--- src/rtl/stopwatch_counter.sv ---
// mm:ss stopwatch core: button edge detect, 1 Hz prescaler, BCD digit chain and
// IDLE/RUN/PAUSE/FULL control. state_o exposes the FSM (0 IDLE, 1 RUN, 2 PAUSE, 3 FULL).
module stopwatch_counter #(
    parameter int CLK_HZ  = 12_000_000,
    parameter int TICK_HZ = 1,
    parameter bit WRAP    = 1'b0
) (
    input  logic        clk12mhz,
    input  logic        rst,
    input  logic        start_stop,
    input  logic        clear,
    output logic [15:0] bcd_num,
    output logic        running,
    output logic        full,
    output logic [1:0]  state_o
);

    localparam int DIV = CLK_HZ / TICK_HZ;
    localparam int PW  = (DIV > 1) ? $clog2(DIV) : 1;
    localparam logic [PW-1:0] PRESC_MAX = PW'(DIV - 1);

    typedef enum logic [1:0] {
        IDLE  = 2'd0,
        RUN   = 2'd1,
        PAUSE = 2'd2,
        FULL  = 2'd3
    } state_t;

    state_t         state_q, state_d;
    logic [PW-1:0]  presc_q, presc_d;
    logic [3:0]     su_q, su_d;
    logic [3:0]     st_q, st_d;
    logic [3:0]     mu_q, mu_d;
    logic [3:0]     mt_q, mt_d;
    logic           ss_prev_q, clr_prev_q;

    logic ss_evt, clr_evt, tick, at_max;

    assign ss_evt  = start_stop & ~ss_prev_q;
    assign clr_evt = clear & ~clr_prev_q;
    assign tick    = (state_q == RUN) && (presc_q == PRESC_MAX);
    assign at_max  = (mt_q == 4'd5) && (mu_q == 4'd9) && (st_q == 4'd5) && (su_q == 4'd9);

    always_comb begin
        state_d = state_q;
        presc_d = presc_q;
        su_d    = su_q;
        st_d    = st_q;
        mu_d    = mu_q;
        mt_d    = mt_q;
        if (clr_evt) begin
            state_d = IDLE;
            presc_d = '0;
            su_d    = 4'd0;
            st_d    = 4'd0;
            mu_d    = 4'd0;
            mt_d    = 4'd0;
        end else begin
            case (state_q)
                IDLE: begin
                    presc_d = '0;
                    if (ss_evt) state_d = RUN;
                end
                RUN: begin
                    if (tick) begin
                        presc_d = '0;
                        if (at_max) begin
                            if (WRAP) begin
                                su_d = 4'd0;
                                st_d = 4'd0;
                                mu_d = 4'd0;
                                mt_d = 4'd0;
                            end else begin
                                state_d = FULL;
                            end
                        end else if (su_q != 4'd9) begin
                            su_d = su_q + 4'd1;
                        end else begin
                            su_d = 4'd0;
                            if (st_q != 4'd5) begin
                                st_d = st_q + 4'd1;
                            end else begin
                                st_d = 4'd0;
                                if (mu_q != 4'd9) begin
                                    mu_d = mu_q + 4'd1;
                                end else begin
                                    mu_d = 4'd0;
                                    mt_d = mt_q + 4'd1;
                                end
                            end
                        end
                    end else begin
                        presc_d = presc_q + PW'(1);
                    end
                    // A press on the tick edge still lets the count advance, then pauses.
                    if (ss_evt) state_d = PAUSE;
                end
                PAUSE: begin
                    if (ss_evt) state_d = RUN;
                end
                default: ;
            endcase
        end
    end

    always_ff @(posedge clk12mhz) begin
        if (rst) begin
            state_q    <= IDLE;
            presc_q    <= '0;
            su_q       <= 4'd0;
            st_q       <= 4'd0;
            mu_q       <= 4'd0;
            mt_q       <= 4'd0;
            ss_prev_q  <= 1'b1;
            clr_prev_q <= 1'b1;
        end else begin
            state_q    <= state_d;
            presc_q    <= presc_d;
            su_q       <= su_d;
            st_q       <= st_d;
            mu_q       <= mu_d;
            mt_q       <= mt_d;
            ss_prev_q  <= start_stop;
            clr_prev_q <= clear;
        end
    end

    assign bcd_num = {mt_q, mu_q, st_q, su_q};
    assign running = (state_q == RUN);
    assign full    = (state_q == FULL);
    assign state_o = state_q;

endmodule
--- config.mk ---
export PLATFORM = ihp-sg13g2
export DESIGN_NAME = stopwatch_counter
export DESIGN_NICKNAME = d
export VERILOG_FILES = /design/src/rtl/stopwatch_counter.sv
export SDC_FILE = /design/constraint.sdc
export NUM_CORES = 1
export LEC_CHECK = 0
export ABC_AREA = 1
export BUFFER_PORTS_ARGS = -buffer_cell sg13g2_buf_2
export CAP_MARGIN = 15
export CORE_MARGIN = 20
export CORE_UTILIZATION = 58
export DETAILED_ROUTE_END_ITERATION = 12
export MAX_ROUTING_LAYER = Metal4
export PLACE_DENSITY = 0.81
export SKIP_CTS_REPAIR_TIMING = 1
export SLEW_MARGIN = 20
export SYNTH_ARGS = -nofsm -noshare
export SYNTH_HDL_FRONTEND = slang
export SYNTH_SLANG_ARGS = --single-unit
export TNS_END_PERCENT = 20
--- constraint.sdc ---
create_clock -name clk12mhz -period 2.2 [get_ports clk12mhz]
set_input_delay 0.66 -clock clk12mhz [delete_from_list [all_inputs] [get_ports clk12mhz]]
set_output_delay 0.66 -clock clk12mhz [all_outputs]
set_load 0.005 [all_outputs]
* Word-level counts from Yosys, hierarchy flattened
Cells that the tools add are included.
** Storage, ports and cells
- Register bits after elaboration :: 44
- Logic and storage cells :: 59
** Cells by class
- Equality and inequality tests :: 14
- Muxes and demuxes :: 10
- Reductions and logical operators :: 14
- Bitwise logic cells :: 8
- Add/subtract/negate cells :: 5
** Operators by type and width (number)
- one-hot mux 24 bit (2 select lines) :: 1
- adder 24 x 1 -> 24 bit (second input constant) :: 1
- == test 24 bit (second input constant) :: 1
- 2-to-1 mux 24 bit :: 1
- adder 4 x 1 -> 4 bit (second input constant) :: 4
- 2-to-1 mux 4 bit :: 3
- == test 4 x 3 -> 1 bit (second input constant) :: 2
- == test 4 bit (second input constant) :: 2
- 2-to-1 mux 2 bit :: 4
- != test 4 bit (second input constant) :: 2
- AND reduction 4 bit :: 2
- != test 3 x 1 -> 1 bit (second input constant) :: 2
- NOT 1 bit :: 6
- AND reduction 6 bit :: 1
- AND reduction 5 bit :: 1
- == test 2 bit (second input constant) :: 2
- logical AND 1 bit :: 4
- != test 4 x 3 -> 1 bit (second input constant) :: 1
- one-hot mux 2 bit (2 select lines) :: 1
- nonzero test 2 bit :: 2
- OR reduction 2 bit :: 2
- AND reduction 3 bit :: 1
- AND 1 bit :: 2
- == test 2 x 1 -> 1 bit (second input constant) :: 1
- other kinds (2) :: 2

* Longest topological paths before layout
Gate-level depths: netlist of the first run.
- Depth after elaboration :: 8
- Mapped depth :: 17
- Depth with buffers taken out :: 17

* Worst setup path after synthesis of the first run
OpenSTA, ideal clock, no wires.
- Path kind :: flip-flop to flip-flop
- Start point :: register presc_q[2]
- End point :: register presc_q[23]
- Setup slack :: 410 ps
- Required time :: 2077 ps
- Setup time :: 123 ps
- Data arrival time :: 1667 ps
- Stages on the path, launching flop included :: 13
- Path through :: dfrbpq_1 > inv_8 > nor3_2 > nand4_1 > nor3_2 > nand4_1 > nor3_2 > nand4_1 > nor3_2 > nand2_2 > nand2_1 > nand3_1 > a21oi_1
** On the way
- Word-level cells in the longest chain between the ends :: 4
** RTL lines
- start: declaration :: RTL line 30 : logic [PW-1:0] presc_q, presc_d;
- start signal: assignment :: RTL line 118 : presc_q <= presc_d;
- branches (longest 2 deep; another with adder 24 x 1 -> 24 bit)
- 2-to-1 mux 24 bit (*) :: RTL line 65 : if (tick) begin
- one-hot mux 24 bit (2 select lines) (*) :: RTL line 59 : case (state_q)
Mark *: on every way between the ends.
A chain may end at the register's enable or synchronous reset.

* Final worst setup path of the first run
- Start point :: register presc_q[1]
- End point :: register mt_q[3]
** On the way
- Word-level cells in the longest chain between the ends :: 3
** RTL lines
- == test 24 bit :: RTL line 41 : assign tick = (state_q == RUN) && (presc_q == PRESC_MAX);
- logical AND 1 bit :: RTL line 41
- AND reduction 6 bit (no line)
- end signal: assignment :: RTL line 122 : mt_q <= mt_d;
- end: declaration :: RTL line 34 : logic [3:0] mt_q, mt_d;
No other way between the ends.

==> results.cfg, run 1 <==
[floorplanning]
die_y_um = 126
core_area_um2 = 7110
die-width_um = 126
start_util_pct = 60.3
die_area_um2 = 15900
tapcell.inserted = 0
rows = 22
io_pins = 24

[power_and_ir_drop]
p_comb_share_pct = 3.0
ir_worst_vdd_mv = 3.22
power_leakage_nw = 141
powerDensity_nw_per_um2 = 290
swShare_pct = 14.3
internal_power_mw = 1.25
clock_power_share_pct = 22.7
seqPwrFrac_pct = 74.3
p_switching_uw = 209

[drt]
vias_per_cell = 5.31
postRouteAntennaNets = 0
wl_um = 6850
routedWlPerCell_um = 17.6
dr_total_vias = 2069
drc = 0
firstDrtPassIters = 4
drt_iter0_markers = 99

[min_path]
worstHoldStart = presc_q[21]
hold_class = reg -> reg

[yosys]
synth_flop_cell = dfrbpq_1
syn-mean-instance-area_um2 = 14.4
syn_area_um2 = 4290
yosysWarnings = 1
yosysTopAreaCellShare_pct = 50.3
synth_largest_area_cell = dfrbpq_1
synth_seq_area_share_pct = 50.3
ys_ff_latch = 44
synth_area_leaders = dfrbpq_1, nand2_1, inv_1
synth_cells = 297
yosys.cell_types.count = 29

[run_status]
status = completed

[grt]
grt_pass1_wl_um = 11200
overflow = 0
grt_pass1_vias = 2068
grt_antenna_before_repair = 0
grt_use_total_pct = 8.52
grt_max_degree = 9

[sta]
setup_violations = 0
drv_fanout = 0
slew_violations = 0
fin_skew_ps = 5.53
tns_ps = 0
post-route-min-period_ps = 1990
max_slew_margin_pct = 83.0
finalCritPeriodShare_pct = 90.5
worstMarginPinSlew_ps = 426
maxClockFrequency_ghz = 0.502
rsz0062_at_grt = false
finalHoldViolCount = 0

[setup_path]
crit_arrival_ps = 2080
crit_path_max_fanout = 4
r2r-start = presc_q[1]
critical_path_class = reg -> reg
end_kind = flop
cp-start-kind = flop
critical_path_required_ps = 2290
crit_path_start = presc_q[1]

[placement]
dp.cells = 373
port_buffers = 23
dp_hpwl_um = 5460
place.gp.congestion = 0.597

[layout]
nets = 392
antenna_cells = 0
fillers = 376
drive_above_1_share_pct = 11.5
areaGrowthSynthToFinish_pct = 17.3
final_cell_mix = inv_1, nand2_1, dfrbpq_1, tiehi, nor2_1
layout.cells.most_common = inv_1
final_cells = 390

[clock_network]
cts.clk_slew.worst_paths_ps = 50
cts_tree = built
htreeDepth = 3
root_buffer = buf_4
cts_sinks = 44
clock_latency_ps = 220
cts_max_path_buffers = 2
cts_buffers = 9

[run]
maxCapViolCount = 0
layer usage:
metal	wire, µm	GRT usage (%)	vias to the layer above
Metal1	-	-	1154
Metal4	196	0	0
Metal5	0	-	-
Metal3	2940	9.80	34
Metal2	3710	15.3	881
worst max-delay path, cell delays in order (launching register included):
cell and delay [ps]:
dfrbpq_1 210, nand2_2 100, nor3_2 150, nand4_1 130, buf_2 120, nor2_1 60, inv_1 70, nor4_1 130
nand2_1 100, inv_1 70, nand2_1 70, nor2_2 100, nand3_1 90, inv_1 80, nand2_1 80, inv_1 60
nand2_1 80, xor2_1 110, nor2_1 50
area by class of cell:
cell class	count	area, µm²	share of cell area (%)
Clock inverter	4	21.8	0.433
Timing Repair Buffer	44	363	7.22
Sequential cell	44	2160	42.9
Tie cell	44	319	6.35
Multi-Input combinational cell	194	1740	34.7
Clock buffer	9	131	2.60
Inverter	51	292	5.81
registers in the layout (all words and copies together) (netlist names):
signal and flops:
mt_q 4, st_q 4, state_o 2, su_q 4, clr_prev_q 1, ss_prev_q 1, presc_q 24, mu_q 4
final timing paths:
kind              cells after the start  slack [ps]     endpoint
setup / recovery                     18         210      mt_q[3]
hold / removal                        2         320  presc_q[21]
setup reg to reg                     18         210      mt_q[3]
hold reg to reg                       2         320  presc_q[21]
synthesized netlist by cell type (4+ instances only):
library cell  instances
o21ai_1               8
nand2b_1              6
nand3_1              18
nand4_1               6
inv_1                49
nor3_2                4
dfrbpq_1             44
a22oi_1               9
nor4_1                8
nand2_1              48
nor3_1               15
nor2_1               29
a21oi_1              25
buf_1                 4
logic make-up after synthesis:
group,share of synthesized area (%)
and+or+nand+nor,30.0
AOI/OAI and AO/OA,9.94
other,0.169
buffers and inverters,8.93
DFF,50.3
xor gates and xnor gates,0.677
power groups by stage:
stage | sequential [mW] | clock [mW] | combinational, mW
after floorplan | 1.10 | 0 | 0.0322
after global placement | 1.10 | 0 | 0.0420
after detailed placement | 1.10 | 0 | 0.0422
after CTS | 1.08 | 0.346 | 0.0423
after global routing | 1.08 | 0.376 | 0.0494
final | 1.08 | 0.330 | 0.0433
through the flow:
| step | setup WS [ps] | power, mW | instance area, µm² | hold slack (ps) | util (%) |
|---|---|---|---|---|---|
| finish | 209 | 1.46 | 5030 | 316 | 70.7 |
| global placement | 255 | 1.14 | 4840 | 279 | 68.1 |
| floorplan | 410 | 1.13 | 4600 | 265 | - |
| global route | 32.1 | 1.51 | 5030 | 334 | 70.7 |
| detailed placement | 156 | 1.14 | 4840 | 308 | 68.1 |
| CTS | 132 | 1.47 | 4990 | 320 | 70.3 |
(Power assumes the default switching activity.)
==> inputs of run 2 (changes only) <==
==> constraint.sdc (replaced) <==
create_clock -name clk12mhz -period 2.2 [get_ports clk12mhz]
set_input_delay 0.11 -clock clk12mhz [delete_from_list [all_inputs] [get_ports clk12mhz]]
set_output_delay 0.11 -clock clk12mhz [all_outputs]
set_load 0.005 [all_outputs]
==> results.cfg, run 2 (synthesized netlist as in run 1, its figures left out) <==
[setup_path]
cp.buffers_inverters = 4
slowest_stage = nand4_1
path_common_cell = nand2_1
r2r_cells = 17
path_cells = nand2_2 > nor3_2 > nand4_1 > nor2_1 > inv_2 > nor4_2 > nand2_1 > inv_1 > nand2_1 > nor2_2 > nand3_1 > inv_2 > nand2_1 > inv_1 > nand2_1 > xor2_1 > nor2_1
cp.depth = 17
cp_top_family = simple AND/OR/NAND/NOR gates
crit_path_max_fanout = 6
max_stage_delay_ps = 230
cp-start-kind = flop
crit_arrival_ps = 2110
critical_path_class = reg -> reg
critical_path_required_ps = 2300
end_kind = flop

[sta]
worstMarginPinSlew_ps = 413
finalHoldViolCount = 0
post-route-min-period_ps = 2000
slew_violations = 0
tns_ps = 0
max_slew_margin_pct = 83.5
drv_fanout = 0
fin_skew_ps = 5.87
finalCritPeriodShare_pct = 91.1
maxClockFrequency_ghz = 0.499
setup_violations = 0

[power_and_ir_drop]
power_leakage_nw = 151
powerDensity_nw_per_um2 = 291
ir_worst_vdd_mv = 3.29
power_mw = 1.46

[placement]
dp_hpwl_um = 5450
placed_area_um2 = 4830
port_buffers = 23
place.gp.congestion = 0.600

[layout]
final_cell_mix = inv_1, nand2_1, dfrbpq_1, tiehi, nor2_1
layout.cells.most_common = inv_1
stdcell_area_um2 = 5010
multiInputGateArea_um2 = 1750
fin_util_pct = 70.5
nets = 388
fillers = 343
drive_above_1_share_pct = 12.2
regMostFlops = presc_q
areaGrowthSynthToFinish_pct = 16.9
largest_register_ff_count = 24
regArea_um2 = 2160
antenna_cells = 0

[clock_network]
cts_max_path_buffers = 2
htreeDepth = 3
cts_tree = built
cts_sinks = 44
cts.clk_slew.worst_paths_ps = 50
cts_buffers = 9
clock_latency_ps = 220
root_buffer = buf_4

[drt]
wl_metal4_um = 102
metal2Wirelength_um = 3810
firstDrtPassIters = 4
vias_per_cell = 5.27
postRouteAntennaNets = 0
routedWlPerCell_um = 18.2
wl_um = 7020
wl_metal3_um = 3110
dr_total_vias = 2036
drt_iter0_markers = 74
drc = 0

[grt]
grt_max_degree = 9
grt_antenna_before_repair = 0
grt_pass1_vias = 2146
grt_use_total_pct = 8.91
overflow = 0
grt_pass1_wl_um = 11600

[floorplanning]
tapcell.inserted = 0
io_pins = 24
die-width_um = 126
rows = 22
core_area_um2 = 7110
die_y_um = 126
die_area_um2 = 15900
start_util_pct = 60.3

[run_status]
status = completed

[run]
maxCapViolCount = 0

[min_path]
hold_depth = 2
hold_class = in -> reg
-- run 2: area by class of cell --
class                      count  area share, %
sequential                    44           43.0
multi-input combinational    194           35.0
timing repair buffer          40           6.63
tie                           44           6.37
inverter                      51           5.90
clock buffer                   9           2.61
clock inverter                 4          0.435
-- run 2: worst paths after layout --
path,start,to,slack [ps]
setup / recovery,presc_q[1],mt_q[3],200
hold / removal,start_stop,ss_prev_q,50
setup reg to reg,presc_q[1],mt_q[3],200
hold reg to reg,presc_q[12],presc_q[12],290
-- run 2: through the flow --
stage	hold WS (ps)	cells	setup slack, ps
2_1_floorplan	207	340	410
3_3_place_gp	277	372	224
3_5_place_dp	282	372	141
4_1_cts	38.2	385	114
5_1_grt	33.6	386	-2.08
6_report	49.2	386	197
-- run 2: power breakdown --
part | switching [mW] | internal, mW | total, mW
Sequential | 0.00217 | 1.08 | 1.08
Clock | 0.177 | 0.156 | 0.333
Combinational | 0.0321 | 0.0105 | 0.0426
-- run 2: per-layer routing --
layer	share of wire (%)	GRT usage, %	vias up
Metal5	0	-	-
Metal4	1.5	0	0
Metal3	44	10.2	27
Metal2	54	16.1	867
Metal1	-	-	1142
==> inputs of run 3 (changes only) <==
CORE_MARGIN = 17   (was 20)
==> results.cfg, run 3 (synthesized netlist as in run 1, its figures left out) <==
[clock_network]
cts_max_path_buffers = 2
clock_latency_ps = 230
root_buffer = buf_4
cts_sinks = 44
cts.clk_slew.worst_paths_ps = 40
htreeDepth = 3
cts_buffers = 9
cts_tree = built

[layout]
regArea_um2 = 2160
fin_util_pct = 71.2
layout.cells.most_common = inv_1
antenna_cells = 0
stdcell_area_um2 = 5060
areaGrowthSynthToFinish_pct = 18.1
nets = 397
final_cell_mix = inv_1, nand2_1, dfrbpq_1, tiehi, nor2_1
drive_above_1_share_pct = 11.1
multiInputGateArea_um2 = 1740
largest_register_ff_count = 24
regMostFlops = presc_q
fillers = 347

[grt]
overflow = 0
grt_max_degree = 9
grt_pass1_vias = 2119
grt_antenna_before_repair = 0
grt_use_total_pct = 9.74
grt_pass1_wl_um = 11500

[setup_path]
crit_path_start = presc_q[1]
r2r-start = presc_q[1]
slowest_stage = dfrbpq_1
crit_path_max_fanout = 4
max_stage_delay_ps = 210
critical_path_class = reg -> reg
crit_arrival_ps = 2110
path_cells = nand2_2 > nor3_2 > nand4_1 > nor2_1 > inv_1 > nor4_1 > nand2_1 > inv_1 > nand2_1 > nor2_2 > nand3_1 > inv_1 > nand2_1 > inv_1 > nand2_1 > xor2_1 > nor2_1
critical_path_required_ps = 2300
cp-start-kind = flop
end_kind = flop

[placement]
placed_area_um2 = 4830
port_buffers = 23
dp_hpwl_um = 5280
place.gp.congestion = 0.602

[sta]
slew_violations = 0
finalHoldViolCount = 0
post-route-min-period_ps = 2000
finalCritPeriodShare_pct = 91.1
drv_fanout = 0
setup_violations = 0
worstMarginPinSlew_ps = 360
fin_hold_ws_ps = 58.0
maxClockFrequency_ghz = 0.499
fin_skew_ps = 6.66
max_slew_margin_pct = 85.7

[power_and_ir_drop]
power_leakage_nw = 146
powerDensity_nw_per_um2 = 288
ir_worst_vdd_mv = 2.28

[floorplanning]
core_area_um2 = 7110
rows = 22
die_y_um = 120
tapcell.inserted = 0
start_util_pct = 60.3
die-width_um = 120
die_area_um2 = 14400
io_pins = 24

[drt]
wl_metal3_um = 2910
metal2Wirelength_um = 3740
firstDrtPassIters = 4
wl_um = 6790
drt_iter0_markers = 103
dr_total_vias = 2105
drc = 0
wl_metal4_um = 132
routedWlPerCell_um = 17.2
vias_per_cell = 5.33
postRouteAntennaNets = 0

[min_path]
worstHoldStart = clear
hold_class = in -> reg

[run]
maxCapViolCount = 0

[run_status]
status = completed
[run 3: changes by cell type in the layout (fill, tap and decap cells not counted), sizes merged]
cell,previous run,this run
buf,49,58
[run 3: power by group]
part / total [mW] / internal (mW) / switching [mW]
logic: 0.0426 / 0.0105 / 0.0322
registers: 1.08 / 1.08 / 0.00198
clock network: 0.332 / 0.156 / 0.176
[run 3: final timing paths]
path | slack, ps | cells after the start | to
worst max-delay path | 200 | 17 | mt_q[3]
worst min-delay path | 60 | 3 | clr_prev_q
worst max register to register | 200 | 17 | mt_q[3]
worst min register to register | 290 | 2 | presc_q[12]
[run 3: through the flow]
step | worst slack (ps) | total power [mW] | setup TNS, ps | instances
4_1_cts | 55.2 | 1.47 | 0 | 385
6_report | 195 | 1.46 | 0 | 395
5_1_grt | -2.56 | 1.50 | -2.56 | 395
3_5_place_dp | 82.2 | 1.14 | 0 | 372
2_1_floorplan | 410 | 1.13 | 0 | 340
3_3_place_gp | 258 | 1.14 | 0 | 372
[run 3: area by class of cell]
type	count	share of cell area, %
Sequential cell	44	42.6
Clock inverter	4	0.430
Timing Repair Buffer	49	7.85
Tie cell	44	6.31
Multi-Input combinational cell	194	34.5
Clock buffer	9	2.58
Inverter	51	5.77
[run 3: critical path, delay by kind of cell (launching register included)]
| kind | cells | cell delay [ps] |
|---|---|---|
| xor gates and xnor gates | 1 | 120 |
| and+or+nand+nor | 12 | 1290 |
| buffers and inverters | 4 | 270 |
| DFF | 1 | 210 |
[run 3: layer usage]
layer | GRT usage, % | part of all wire (%) | vias up
Metal1 | - | - | 1160
Metal2 | 17.7 | 55 | 918
Metal3 | 11.1 | 43 | 27
Metal4 | 0 | 1.9 | 0
Metal5 | - | 0 | -
